## src/rtl/adder_arb_pkg.sv

```systemverilog
// Shared types and helpers for the round-robin adder arbiter.
package adder_arb_pkg;

    typedef enum logic {StArb, StLock} state_e;

    localparam int unsigned DefWidth = 32;
    localparam int unsigned DefNreq  = 4;
    localparam int unsigned MaxReq   = 8;

    typedef struct packed {
        logic       found;
        logic [2:0] idx;
    } pick_t;

    // First set bit of valid at or above ptr, wrapping modulo nreq.
    function automatic pick_t rr_pick(input logic [MaxReq-1:0] valid,
                                      input logic [2:0]        ptr,
                                      input logic [3:0]        nreq);
        pick_t      r;
        logic [3:0] j;
        r = '0;
        for (int i = 0; i < MaxReq; i++) begin
            j = {1'b0, ptr} + 4'(i);
            if (j >= nreq) j = j - nreq;
            if (!r.found && (4'(i) < nreq) && valid[j[2:0]]) begin
                r.found = 1'b1;
                r.idx   = j[2:0];
            end
        end
        return r;
    endfunction

endpackage

```

## src/rtl/adder_core.sv

```systemverilog
// Combinational WIDTH-bit adder with carry-in, carry-out and zero flag.
module adder_core
    import adder_arb_pkg::*;
#(
    parameter int unsigned WIDTH = DefWidth
) (
    input  logic [WIDTH-1:0] i_x,
    input  logic [WIDTH-1:0] i_y,
    input  logic             i_cin,
    output logic [WIDTH-1:0] o_sum,
    output logic             o_cout,
    output logic             o_zero
);

    assign {o_cout, o_sum} = {1'b0, i_x} + {1'b0, i_y} + {{WIDTH{1'b0}}, i_cin};
    assign o_zero          = (o_sum == '0);

endmodule

```

## src/rtl/adder_arbiter.sv

```systemverilog
// Round-robin arbiter sharing one adder among NREQ requesters, with chained
// multi-word operations and a registered valid/ready result stage.
module adder_arbiter
    import adder_arb_pkg::*;
#(
    parameter int unsigned WIDTH = DefWidth,
    parameter int unsigned NREQ  = DefNreq,
    parameter int unsigned IDW   = 2
) (
    input  logic                  clk,
    input  logic                  rst,
    input  logic [NREQ-1:0]       req_valid,
    output logic [NREQ-1:0]       req_ready,
    input  logic [NREQ*WIDTH-1:0] req_x,
    input  logic [NREQ*WIDTH-1:0] req_y,
    input  logic [NREQ-1:0]       req_cin,
    input  logic [NREQ-1:0]       req_last,
    output logic                  rsp_valid,
    input  logic                  rsp_ready,
    output logic [IDW-1:0]        rsp_id,
    output logic [WIDTH-1:0]      rsp_sum,
    output logic                  rsp_cout,
    output logic                  rsp_zero,
    output logic                  rsp_zero_all,
    output logic                  rsp_last
);

    state_e           r_state, w_state_d;
    logic [IDW-1:0]   r_owner, r_rr_ptr, w_gnt, w_ptr_next;
    logic             r_carry, r_zacc;
    logic             r_rsp_valid, r_rsp_cout, r_rsp_zero, r_rsp_zero_all, r_rsp_last;
    logic [IDW-1:0]   r_rsp_id;
    logic [WIDTH-1:0] r_rsp_sum;
    logic             w_stall, w_found, w_accept, w_cin, w_cout, w_zero, w_zero_all;
    logic [WIDTH-1:0] w_x, w_y, w_sum;
    logic [MaxReq-1:0] w_valid_ext;
    logic [2:0]       w_ptr_ext;
    pick_t            w_pick;

    assign w_stall = r_rsp_valid & ~rsp_ready;

    // In LOCK only the owner can be granted; other valids are ignored.
    always_comb begin
        w_valid_ext            = '0;
        w_valid_ext[NREQ-1:0]  = req_valid;
        w_ptr_ext              = '0;
        w_ptr_ext[IDW-1:0]     = r_rr_ptr;
        w_pick                 = rr_pick(w_valid_ext, w_ptr_ext, 4'(NREQ));
        if (r_state == StLock) begin
            w_gnt   = r_owner;
            w_found = req_valid[r_owner];
        end else begin
            w_gnt   = w_pick.idx[IDW-1:0];
            w_found = w_pick.found;
        end
        req_ready = '0;
        if (!rst && !w_stall && w_found) req_ready[w_gnt] = 1'b1;
    end

    assign w_accept   = |req_ready;
    assign w_x        = req_x[w_gnt*WIDTH +: WIDTH];
    assign w_y        = req_y[w_gnt*WIDTH +: WIDTH];
    assign w_cin      = (r_state == StLock) ? r_carry : req_cin[w_gnt];
    assign w_zero_all = w_zero & ((r_state == StArb) | r_zacc);
    assign w_ptr_next = (w_gnt == IDW'(NREQ - 1)) ? '0 : w_gnt + 1'b1;

    adder_core #(
        .WIDTH(WIDTH)
    ) u_core (
        .i_x   (w_x),
        .i_y   (w_y),
        .i_cin (w_cin),
        .o_sum (w_sum),
        .o_cout(w_cout),
        .o_zero(w_zero)
    );

    always_comb begin
        w_state_d = r_state;
        if (w_accept) w_state_d = req_last[w_gnt] ? StArb : StLock;
    end

    always_ff @(posedge clk or posedge rst) begin
        if (rst) r_state <= StArb;
        else     r_state <= w_state_d;
    end

    always_ff @(posedge clk or posedge rst) begin
        if (rst) begin
            r_owner        <= '0;
            r_rr_ptr       <= '0;
            r_carry        <= 1'b0;
            r_zacc         <= 1'b1;
            r_rsp_valid    <= 1'b0;
            r_rsp_id       <= '0;
            r_rsp_sum      <= '0;
            r_rsp_cout     <= 1'b0;
            r_rsp_zero     <= 1'b0;
            r_rsp_zero_all <= 1'b0;
            r_rsp_last     <= 1'b0;
        end else if (w_accept) begin
            r_rsp_valid    <= 1'b1;
            r_rsp_id       <= w_gnt;
            r_rsp_sum      <= w_sum;
            r_rsp_cout     <= w_cout;
            r_rsp_zero     <= w_zero;
            r_rsp_zero_all <= w_zero_all;
            r_rsp_last     <= req_last[w_gnt];
            // Pointer moves only when a whole operation completes.
            if (req_last[w_gnt]) begin
                r_rr_ptr <= w_ptr_next;
                r_carry  <= 1'b0;
                r_zacc   <= 1'b1;
            end else begin
                r_owner  <= w_gnt;
                r_carry  <= w_cout;
                r_zacc   <= w_zero_all;
            end
        end else if (rsp_ready) begin
            r_rsp_valid <= 1'b0;
        end
    end

    assign rsp_valid    = r_rsp_valid;
    assign rsp_id       = r_rsp_id;
    assign rsp_sum      = r_rsp_sum;
    assign rsp_cout     = r_rsp_cout;
    assign rsp_zero     = r_rsp_zero;
    assign rsp_zero_all = r_rsp_zero_all;
    assign rsp_last     = r_rsp_last;

endmodule

```

## config.mk

```make
export PLATFORM = asap7
export DESIGN_NAME = adder_arbiter
export DESIGN_NICKNAME = d
export VERILOG_FILES = /design/src/rtl/adder_arb_pkg.sv /design/src/rtl/adder_core.sv /design/src/rtl/adder_arbiter.sv
export SDC_FILE = /design/constraint.sdc
export NUM_CORES = 1
export LEC_CHECK = 0
export BUFFER_PORTS_ARGS = -buffer_cell BUFx2_ASAP7_75t_R
export CAP_MARGIN = 20
export CELL_PAD_IN_SITES_DETAIL_PLACEMENT = 1
export CELL_PAD_IN_SITES_GLOBAL_PLACEMENT = 1
export CORE_MARGIN = 0.5
export CORE_UTILIZATION = 38
export CORNER = WC
export DETAILED_ROUTE_END_ITERATION = 7
export GPL_TIMING_DRIVEN = 0
export PLACE_DENSITY_LB_ADDON = 0.25
export SLEW_MARGIN = 20
export SYNTH_ARGS = -nofsm -noshare
export SYNTH_HDL_FRONTEND = slang
export SYNTH_HIERARCHICAL = 1
export SYNTH_MINIMUM_KEEP_SIZE = 0
export SYNTH_SLANG_ARGS = --single-unit
```

## constraint.sdc

```tcl
# times in ps, capacitances in fF
create_clock -name clk -period 1730 [get_ports clk]
set_input_delay 346 -clock clk [delete_from_list [all_inputs] [get_ports clk]]
set_output_delay 346 -clock clk [all_outputs]
set_load 10 [all_outputs]
```

Word level (Yosys, flattened, before mapping) --
Index checks and enable logic that the tools add are counted.
Storage, ports and cells: input bits 271, register bits 46
Cells by class: add/sub/neg operators 10, bitwise logic cells 6, eq/ne operators 1, muxes and demuxes 34, shifts and indexed selects 2, reductions and logical operators 16, order comparisons 11
Operators with widths (count):
- 128-bit by 8-bit variable part select with 32-bit output | 2
- 32-bit by 32-bit adder with 33-bit output | 1
- 33-bit by 1-bit adder with 33-bit output | 1
- 32-bit logical NOT | 1
- 4-bit two-way mux | 5
- 3-bit by 4-bit < comparator with 1-bit output (second input constant) | 4
- 1-bit two-way mux | 15
- 1-bit binary-select mux with 3-bit select | 4
- 3-bit two-way mux | 4
- 3-bit greater-or-equal comparator (second input constant) | 3
- 3-bit subtractor (second input constant) | 3
- 2-bit by 2-bit adder with 3-bit output (second input constant) | 2
- 1-bit binary-select mux with 2-bit select | 3
- 1-bit logical AND | 6
- 2-bit by 3-bit < comparator with 1-bit output (second input constant) | 2
- 1-bit logical NOT | 5
- 2-bit two-way mux | 2
- 2-bit AND reduction | 2
- 4-bit OR reduction | 1
- 2-bit by 1-bit adder with 3-bit output (second input constant) | 1
- 2-bit by 3-bit greater-or-equal comparator with 1-bit output (second input constant) | 1
- 1-bit inverter | 3
- 2-bit by 3-bit subtractor with 3-bit output (second input constant) | 1
- 2-bit by 1-bit adder with 2-bit output (second input constant) | 1
- other kinds (6) | 7

Longest topological paths before layout --
Gate-level depths: netlist (run 1).
depth in word-level cells 22, mapped depth 24, mapped depth without buffers 23

Modules after synthesis --
The synthesis (run 1) kept the hierarchy.
Modules (own cells, without submodules):
- adder_arbiter | seq. area each 17.438 µm², area an instance 72.258 µm², times used 1, cells an instance 688
- adder_core | seq. area each 0.000 µm², area an instance 35.036 µm², times used 1, cells an instance 305

Worst setup path after synthesis (run 1) --
No wires, ideal clock.
path kind in2reg, start input port req_valid[3], end register r_rsp_zero_all, in the netlist rsp_zero_all, data arrival time 1372.0 ps, setup time 35.6 ps, path buffers 3, required time 1694.4 ps, slack 322.4 ps, stages on the path 24, cell sequence INVx1 > OR4x1 > AO21x1 > AO32x1 > BUFx3 > BUFx2 > BUFx2 > AO21x1 > AO21x1 > FAx1 > INVx1 > FAx1 > INVx1 > MAJx2 > OA211x2 > AO21x1 > AO221x1 > AO21x2 > XNOR2x2 > AND5x1 > AND4x1 > AND5x2 > OA211x2 > AO21x1
Between the ends: elaborated cells between the ends (all ways) 39
RTL lines:
- start: declaration | RTL line adder_arbiter.sv:12 | input logic [NREQ-1:0] req_valid,
- 1-bit binary-select mux with 3-bit select | RTL line adder_arb_pkg.sv:25 | if (!r.found && (4'(i) < nreq) && valid[j[2:0]]) begin
- 1-bit two-way mux (not written as such) | RTL line adder_arb_pkg.sv:25
- 4-bit two-way mux | RTL line adder_arb_pkg.sv:25
- 1-bit logical NOT | RTL line adder_arb_pkg.sv:25
- 1-bit logical AND | RTL line adder_arb_pkg.sv:25
- 4-bit two-way mux | RTL line adder_arb_pkg.sv:25
- 1-bit logical NOT | RTL line adder_arb_pkg.sv:25
- 1-bit logical AND | RTL line adder_arb_pkg.sv:25
- [4 not listed]
- 2-bit two-way mux (*) | RTL line adder_arbiter.sv:49 | if (r_state == StLock) begin
- 128-bit by 8-bit variable part select with 32-bit output (*) | RTL line adder_arbiter.sv:62 | assign w_y = req_y[w_gnt*WIDTH +: WIDTH];
- net w_y[0] | RTL line adder_arbiter.sv:35 | logic [WIDTH-1:0] w_x, w_y, w_sum;
- 32-bit by 32-bit adder with 33-bit output (*) | RTL line adder_core.sv:15 | assign {o_cout, o_sum} = {1'b0, i_x} + {1'b0, i_y} + {{WIDTH{1'b0}}, i_cin};
- 33-bit by 1-bit adder with 33-bit output (*) | RTL line adder_core.sv:15
- 32-bit logical NOT (*) | RTL line adder_core.sv:16 | assign o_zero = (o_sum == '0);
- net w_zero | RTL line adder_arbiter.sv:34 | logic w_stall, w_found, w_accept, w_cin, w_cout, w_zero, w_zero_all;
- 1-bit AND (*) | RTL line adder_arbiter.sv:64 | assign w_zero_all = w_zero & ((r_state == StArb) | r_zacc);
- end signal: assignment | RTL line adder_arbiter.sv:107 | r_rsp_zero_all <= w_zero_all;
- end: declaration | RTL line adder_arbiter.sv:31 | logic r_rsp_valid, r_rsp_cout, r_rsp_zero, r_rsp_zero_all, r_rsp_last;
Mark *: on every way through the listed nets, which the timed path passes. The rest lies on a longest branch. The select of a mux whose other input is x is not followed. A chain may end at the register's enable or synchronous reset.

Worst setup path after layout (run 1) --
Same ends and word-level chain as after synthesis.

==> reports/qor.yml, run 1 <==
status:
  status: "complete, no violations"
yosys:
  synth_top_area_cell: "AO21x1"
  synth_cells: 993
  synth_area_leaders: "AO21x1, AND2x2, DFFASRHQNx1"
  netlist_area_um2: 107.3
  synth_cell_type_count: 42
  synth_top_area_share_pct: 21.36
  ys_warn_count: 33
  synth-seq-cells: 46
  synth_area_per_cell_um2: 0.1081
  ys_seq_area_share_pct: 16.25
sta:
  tns_ps: 0
  final-setup-viol-count: 0
  fin_skew_ps: 6.234
  hold_viol_final: 0
  tightest_slew_ps: 164.0
  fin_crit_sh_pct: 85.18
  max_slew_margin_pct: 48.76
  fin_hold_ws_ps: 96.96
  period_needed_ps: 1474
  finalMaxSlewViolations: 0
  rsz0062_at_grt: "false"
  fmax_mhz: 678.6
clock_network:
  cts_setup_buffers: 0
  cts.sinks: 46
  postCtsHoldBufs: 0
  cts_root_buf: "BUFx4"
  cts_made_buffers: 5
  clock_latency_ps: 83
  cts_tree: "done"
  clock_path_buffers: 2
  clk_pin_slew_ps: 39
  htreeDepth: 2
  cts_resized: 0
global_routing:
  grt_pass1_wl_mm: 4.928
  grt_pass1_vias: 10261
  gr-total-overflow: 0
  grtUsageTotal_pct: 11.98
  grt_max_degree: 26
layout:
  mostFrequentLayoutCell: "BUFx2"
  most-common-layout-cells: "BUFx2, AO21x1, AND2x2, INVx1"
  synthToLayoutAreaGrowth_pct: 27.71
  fill_cells: 2265
  nets: 1632
  antenna_cells: 0
  drive_gt1_share_pct: 58.38
worst_setup_path:
  required_ps: 1784
  path_common_cell: "AO21x1"
  crit_path_start_kind: "input pin"
  cp-end-kind: "register"
  crit_path_max_fanout: 10
  crit_type: "in -> reg"
  worst_path_largest_cell_delay_ps: 71
  crit_slowest_cell: "OR4x1"
  worstPathArrival_ps: 1528
hold_path:
  worstHoldPathType: "reg -> reg"
floorplanning:
  die_area_um2: 316.9
  coreArea_um2: 280.2
  die_height_um: 17.80
  num_rows: 62
  start_util_pct: 38.29
  pin_count: 314
  die_w_um: 17.80
drt:
  initialDrtViolationCount: 204
  drc: 0
  vias: 9983
  drt_first_pass_iters: 4
  ant_nets: 0
  wl_mm: 3.186
  vias_per_cell: 6.727
  wire_per_inst_um: 2.147
placement:
  port_buffers: 313
  dp_hpwl_mm: 2.826
  globalplace.congestion: 0.6007
job:
  drv_cap: 0
-- path summary, 6_finish.rpt --
| kind | to | slack (ps) | startpoint | depth (start not counted) |
|---|---|---|---|---|
| min in group asynchronous | rsp_id[0]$_DFFE_PP0P_ | 282 | rst | 2 |
| min | rsp_valid$_DFFE_PP0P_ | 97 | rsp_valid$_DFFE_PP0P_ | 1 |
| max | rsp_zero_all$_DFFE_PP0P_ | 256 | req_valid[3] | 25 |
| max reg2reg | rsp_zero_all$_DFFE_PP0P_ | 417 | r_rr_ptr[1]$_DFFE_PP0P_ | 24 |
| min reg2reg | rsp_valid$_DFFE_PP0P_ | 97 | rsp_valid$_DFFE_PP0P_ | 1 |
| max in group asynchronous | rsp_sum[20]$_DFFE_PP0P_ | 1349 | rst | 3 |
-- critical path, delay by kind of cell --
family	cells	cell delay, ps
AO/OA/AOI/OAI	10	445
adder cells (fa/ha/maj)	3	144
AND/OR/NAND/NOR	4	246
XOR/XNOR	1	49
buffers and inverters	7	290
-- cell families (layout without fill, tap and decap cells) --
| logic type | count (synthesis) | after routing | synth area share [%] |
|---|---|---|---|
| adders and majority gates | 40 | 40 | 5.028 |
| and+or+nand+nor | 336 | 336 | 28.69 |
| other | 1 | 46 | 0.04077 |
| AOI/OAI and AO/OA | 359 | 359 | 32.74 |
| buffers and inverters | 148 | 470 | 7.746 |
| xor gates and xnor gates | 63 | 63 | 9.512 |
| DFF | 46 | 46 | 16.25 |
-- layer usage --
layer	vias to the layer above	global-route usage [%]	wire length (um)
M1	4044	-	-
M2	5166	26.73	1252
M3	579	24.85	1501
M4	194	3.438	278
M5	0	3.228	153
M6	0	0	0
M7	-	0	0
-- synth_stat cells, drive strengths merged --
library cell / instances
AO211: 3
DFFASRHQN: 46
NOR2: 8
OA31: 2
MAJ: 38
AO21: 263
AND3: 21
OAI21: 3
OA21: 39
OA211: 18
NOR3: 3
AOI21: 9
OR4: 6
OR3: 13
BUF: 58
OR2: 6
AO221: 9
AO32: 3
AND2: 243
XNOR2: 25
NAND3: 5
AND4: 8
OA22: 2
AND5: 5
FA: 2
XOR2: 38
AO22: 1
AOI221: 4
NAND2: 18
TIEHI: 1
AO31: 1
AOI211: 2
INV: 90
-- layout make-up --
type                    count  area, um^2  area share (%)
flip-flops and latches     46       17.44           12.73
repair buffers            314       23.08           16.84
multi-input cells         798       81.50           59.48
tie cells                  46       2.012           1.468
clock buffers               8       1.035          0.7555
well taps                 124       3.616           2.639
plain buffers              58       4.359           3.182
inverters                  90       3.980           2.905
-- through the flow --
step | instance area (um^2) | instances | utilization [%] | setup slack [ps]
after global routing | 137.0 | 1484 | 48.90 | 221.1
after CTS | 137.0 | 1484 | 48.90 | 256.8
final | 137.0 | 1484 | 48.90 | 256.4
after global placement | 135.7 | 1475 | 48.42 | 175.3
after detailed placement | 136.0 | 1476 | 48.53 | 166.8
after floorplan | 109.3 | 1038 | - | 322.4
-- flip-flops by register name, summed over array words and instances, names as in the netlist --
register and flops:
rsp_zero 1, rsp_id 2, rsp_sum 32, rsp_zero_all 1, rsp_cout 1, r_state 1, r_zacc 1, rsp_valid 1
r_owner 2, rsp_last 1, r_rr_ptr 2, r_carry 1
Power of run 1 is left out: the tool's default activity adds up to more than one toggle a clock period on the data nets, which glitch-free logic cannot reach.
==> inputs of run 2 (changes only) <==
--- a/config.mk
+++ b/config.mk
@@ -10,7 +10,7 @@
 export CELL_PAD_IN_SITES_DETAIL_PLACEMENT = 1
 export CELL_PAD_IN_SITES_GLOBAL_PLACEMENT = 1
 export CORE_MARGIN = 0.5
-export CORE_UTILIZATION = 38
+export CORE_UTILIZATION = 40
 export CORNER = WC
 export DETAILED_ROUTE_END_ITERATION = 7
 export GPL_TIMING_DRIVEN = 0
@@ -18,6 +18,4 @@
 export SLEW_MARGIN = 20
 export SYNTH_ARGS = -nofsm -noshare
 export SYNTH_HDL_FRONTEND = slang
-export SYNTH_HIERARCHICAL = 1
-export SYNTH_MINIMUM_KEEP_SIZE = 0
 export SYNTH_SLANG_ARGS = --single-unit
==> run 2 against run 1 <==
  * Critical endpoint is now r_zacc$_DFFE_PP1P_
  * Critical path type unchanged
  * Sequential share of layout area fell by 1.6 points
  * Worst setup slack worse by 210 ps
  * Highest routed layer unchanged
  * Largest cell class unchanged
  * Utilization up 1.4 points
  * Final cell count up 8.9%
==> reports/qor.yml, run 2 <==
sta:
  finalMaxSlewViolations: 0  # unchanged
  fin_crit_sh_pct: 97.18  # +12 points
  rsz0062_at_grt: "false"
  max_slew_margin_pct: 49.67  # +0.92 points
  tightest_slew_ps: 161.0  # -2.929 ps
  final-setup-viol-count: 0  # unchanged
  fmax_mhz: 594.8  # -12%
  fin_skew_ps: 5.668  # -0.5660 ps
  hold_viol_final: 0  # unchanged
  period_needed_ps: 1681  # +207.5 ps
  fin_hold_ws_ps: 82.44  # -14.52 ps
  fin_ws_ps: 48.83  # -207.5 ps
placement:
  dp_hpwl_mm: 3.455  # +22%
  detailedPlace.worstSlack_ps: -40.21  # -207.0 ps
  place_area_um2: 156.0  # +15%
  globalplace.congestion: 0.5954  # -0.88%
  port_buffers: 313  # unchanged
yosys:
  synth_ff_type: "DFFASRHQNx1"
  synthArstFlopShare_pct: 100.0  # unchanged
  synth_area_leaders: "DFFASRHQNx1, AND2x2, AO21x1"
  synth_top_area_cell: "DFFASRHQNx1"
  ys_seq_area_share_pct: 13.71  # -2.5 points
  synth_commonest_cells: "AND2x2, AO21x1, NAND2x1"
  ys_warn_count: 1  # -97%
  yosysMostFrequentCell: "AND2x2"
  netlist_area_um2: 127.2  # +19%
  synth_area_per_cell_um2: 0.1136  # +5.2%
  synth_cell_type_count: 46  # +9.5%
  synth-seq-cells: 46  # unchanged
  synth_top_area_share_pct: 13.71  # -7.6 points
  synth_cells: 1119  # +13%
layout:
  synthToLayoutAreaGrowth_pct: 23.29
  fill_cells: 2455  # +8.4%
  nets: 1758  # +7.7%
  multi_input_area_um2: 100.6  # +23%
  mostFrequentLayoutCell: "BUFx2"
  most-common-layout-cells: "BUFx2, AND2x2, AO21x1, NAND2x1, INVx1"
  regArea_um2: 17.44  # unchanged
  final_area_um2: 156.8  # +14%
  largest_reg_flops: 32  # unchanged
  antenna_cells: 0  # unchanged
  drive_gt1_share_pct: 54.44  # -3.9 points
clock_network:
  clk_pin_slew_ps: 39  # about the same
  clock_path_buffers: 2  # unchanged
  clock_latency_ps: 83  # about the same
  cts_root_buf: "BUFx4"
  cts_setup_buffers: 0  # unchanged
  htreeDepth: 2  # unchanged
  postCtsHoldBufs: 0  # unchanged
  cts_resized: 0  # unchanged
  cts.sinks: 46  # unchanged
  cts_made_buffers: 5  # unchanged
  cts_tree: "done"
worst_setup_path:
  worst-path-buf-inv: 9  # +2
  cp-end-kind: "register"
  r2r_start: "r_rr_ptr[0]$_DFFE_PP0P_"
  crit_path_max_fanout: 10  # unchanged
  crit_start: "req_valid[1]"
  worstPathArrival_ps: 1733  # +205 ps
  crit_family: "simple AND/OR/NAND/NOR gates"
  crit_slowest_cell: "OR5x1"
  required_ps: 1781  # -3 ps
  crit_type: "in -> reg"
  path_common_cell: "BUFx2"
  crit_path_start_kind: "input pin"
  worst_path_largest_cell_delay_ps: 81  # +10 ps
drt:
  wl_m3_mm: 1.863  # +24%
  wire_per_inst_um: 2.432  # +13%
  drc: 0  # unchanged
  wirelength_m2_mm: 1.507  # +20%
  initialDrtViolationCount: 172  # -16%
  wl_m4_um: 447  # +61%
  drt_first_pass_iters: 4  # unchanged
  wl_mm: 3.930  # +23%
  ant_nets: 0  # unchanged
  vias: 12164  # +22%
  vias_per_cell: 7.527  # +12%
floorplanning:
  coreArea_um2: 311.8  # +11%
  start_util_pct: 40.78  # +2.5 points
  die_w_um: 18.83  # +5.8%
  die_height_um: 18.83  # +5.8%
  num_rows: 65  # +4.8%
  die_area_um2: 354.5  # +12%
  pin_count: 314  # unchanged
global_routing:
  grt_pass1_vias: 11809  # +15%
  gr-usage-m4_pct: 4.349  # +0.91 points
  grt_pass1_wl_mm: 6.040  # +23%
  grt_use_m3_pct: 26.82  # +2.0 points
  top_usage_layer: "M2"
  gr-total-overflow: 0  # unchanged
  grt_max_degree: 26  # unchanged
  use_m2_pct: 30.28  # +3.5 points
  grtUsageTotal_pct: 13.17  # +1.2 points
hold_path:
  min_from: "rsp_zero$_DFFE_PP0P_"
  worstHoldPathType: "reg -> reg"
status:
  status: "complete, no violations"
job:
  drv_cap: 0  # unchanged
## run 2: cell types whose count changed in the layout (fill, tap and decap cells not counted), sizes merged, moves of 28 or more
cell / change
AO21: -161
OA21: +28
AND2: -50
NAND2: +58
NOR3: +39
OR3: +55
## run 2: cell families (layout without fill, tap and decap cells)
kind of cell | after synthesis | in the layout | share of synthesized area (%)
AND/OR/NAND/NOR | 538 | 538 | 40.75
AO/OA/AOI/OAI | 336 | 336 | 31.25
adder cells (fa/ha/maj) | 19 | 19 | 2.075
other | 1 | 46 | 0.03440
buffers and inverters | 139 | 461 | 7.121
XOR/XNOR | 40 | 40 | 5.057
flip-flops | 46 | 46 | 13.71
## run 2: cell type report
cell class	instances	share of cell area, %
Inverter	76	2.167
Buffer	63	3.627
Clock buffer	6	0.3720
Clock inverter	2	0.1023
Sequential cell	46	11.12
Tap cell	130	2.418
Multi-Input combinational cell	933	64.18
Tie cell	46	1.283
Timing Repair Buffer	314	14.72
## run 2: worst paths after layout
path / endpoint / slack, ps / cells past startpoint
max: r_zacc$_DFFE_PP1P_ / 49 / 28
min: rsp_zero$_DFFE_PP0P_ / 82 / 1
max reg2reg: r_zacc$_DFFE_PP1P_ / 200 / 27
min reg2reg: rsp_zero$_DFFE_PP0P_ / 82 / 1
max in group asynchronous: r_zacc$_DFFE_PP1P_ / 1328 / 3
min in group asynchronous: rsp_sum[0]$_DFFE_PP0P_ / 279 / 2
## run 2: metrics by stage
step,utilization (%),cells,setup TNS [ps]
floorplan,-,1164,0
global placement,49.95,1607,-73.62
detailed placement,50.04,1608,-76.52
CTS,50.28,1616,0
global route,50.28,1616,0
finish,50.28,1616,0
## run 2: per-layer routing
| layer | part of all wire, % | vias to the layer above |
|---|---|---|
| M1 | - | 4692 |
| M2 | 38 | 6514 |
| M3 | 47 | 790 |
| M4 | 11 | 168 |
| M5 | 2.9 | 0 |
| M6 | 0 | 0 |
| M7 | 0 | - |
## run 2: worst register-to-register path: cells and delay by family (launching register included)
kind            cells  stage delay [ps]
compound gates      6              238
simple gates        9              538
buf+inv             8              395
fa+ha+maj           3              143
xor+xnor            1               52
flops               1              135
Power of run 2 is left out for the same reason.
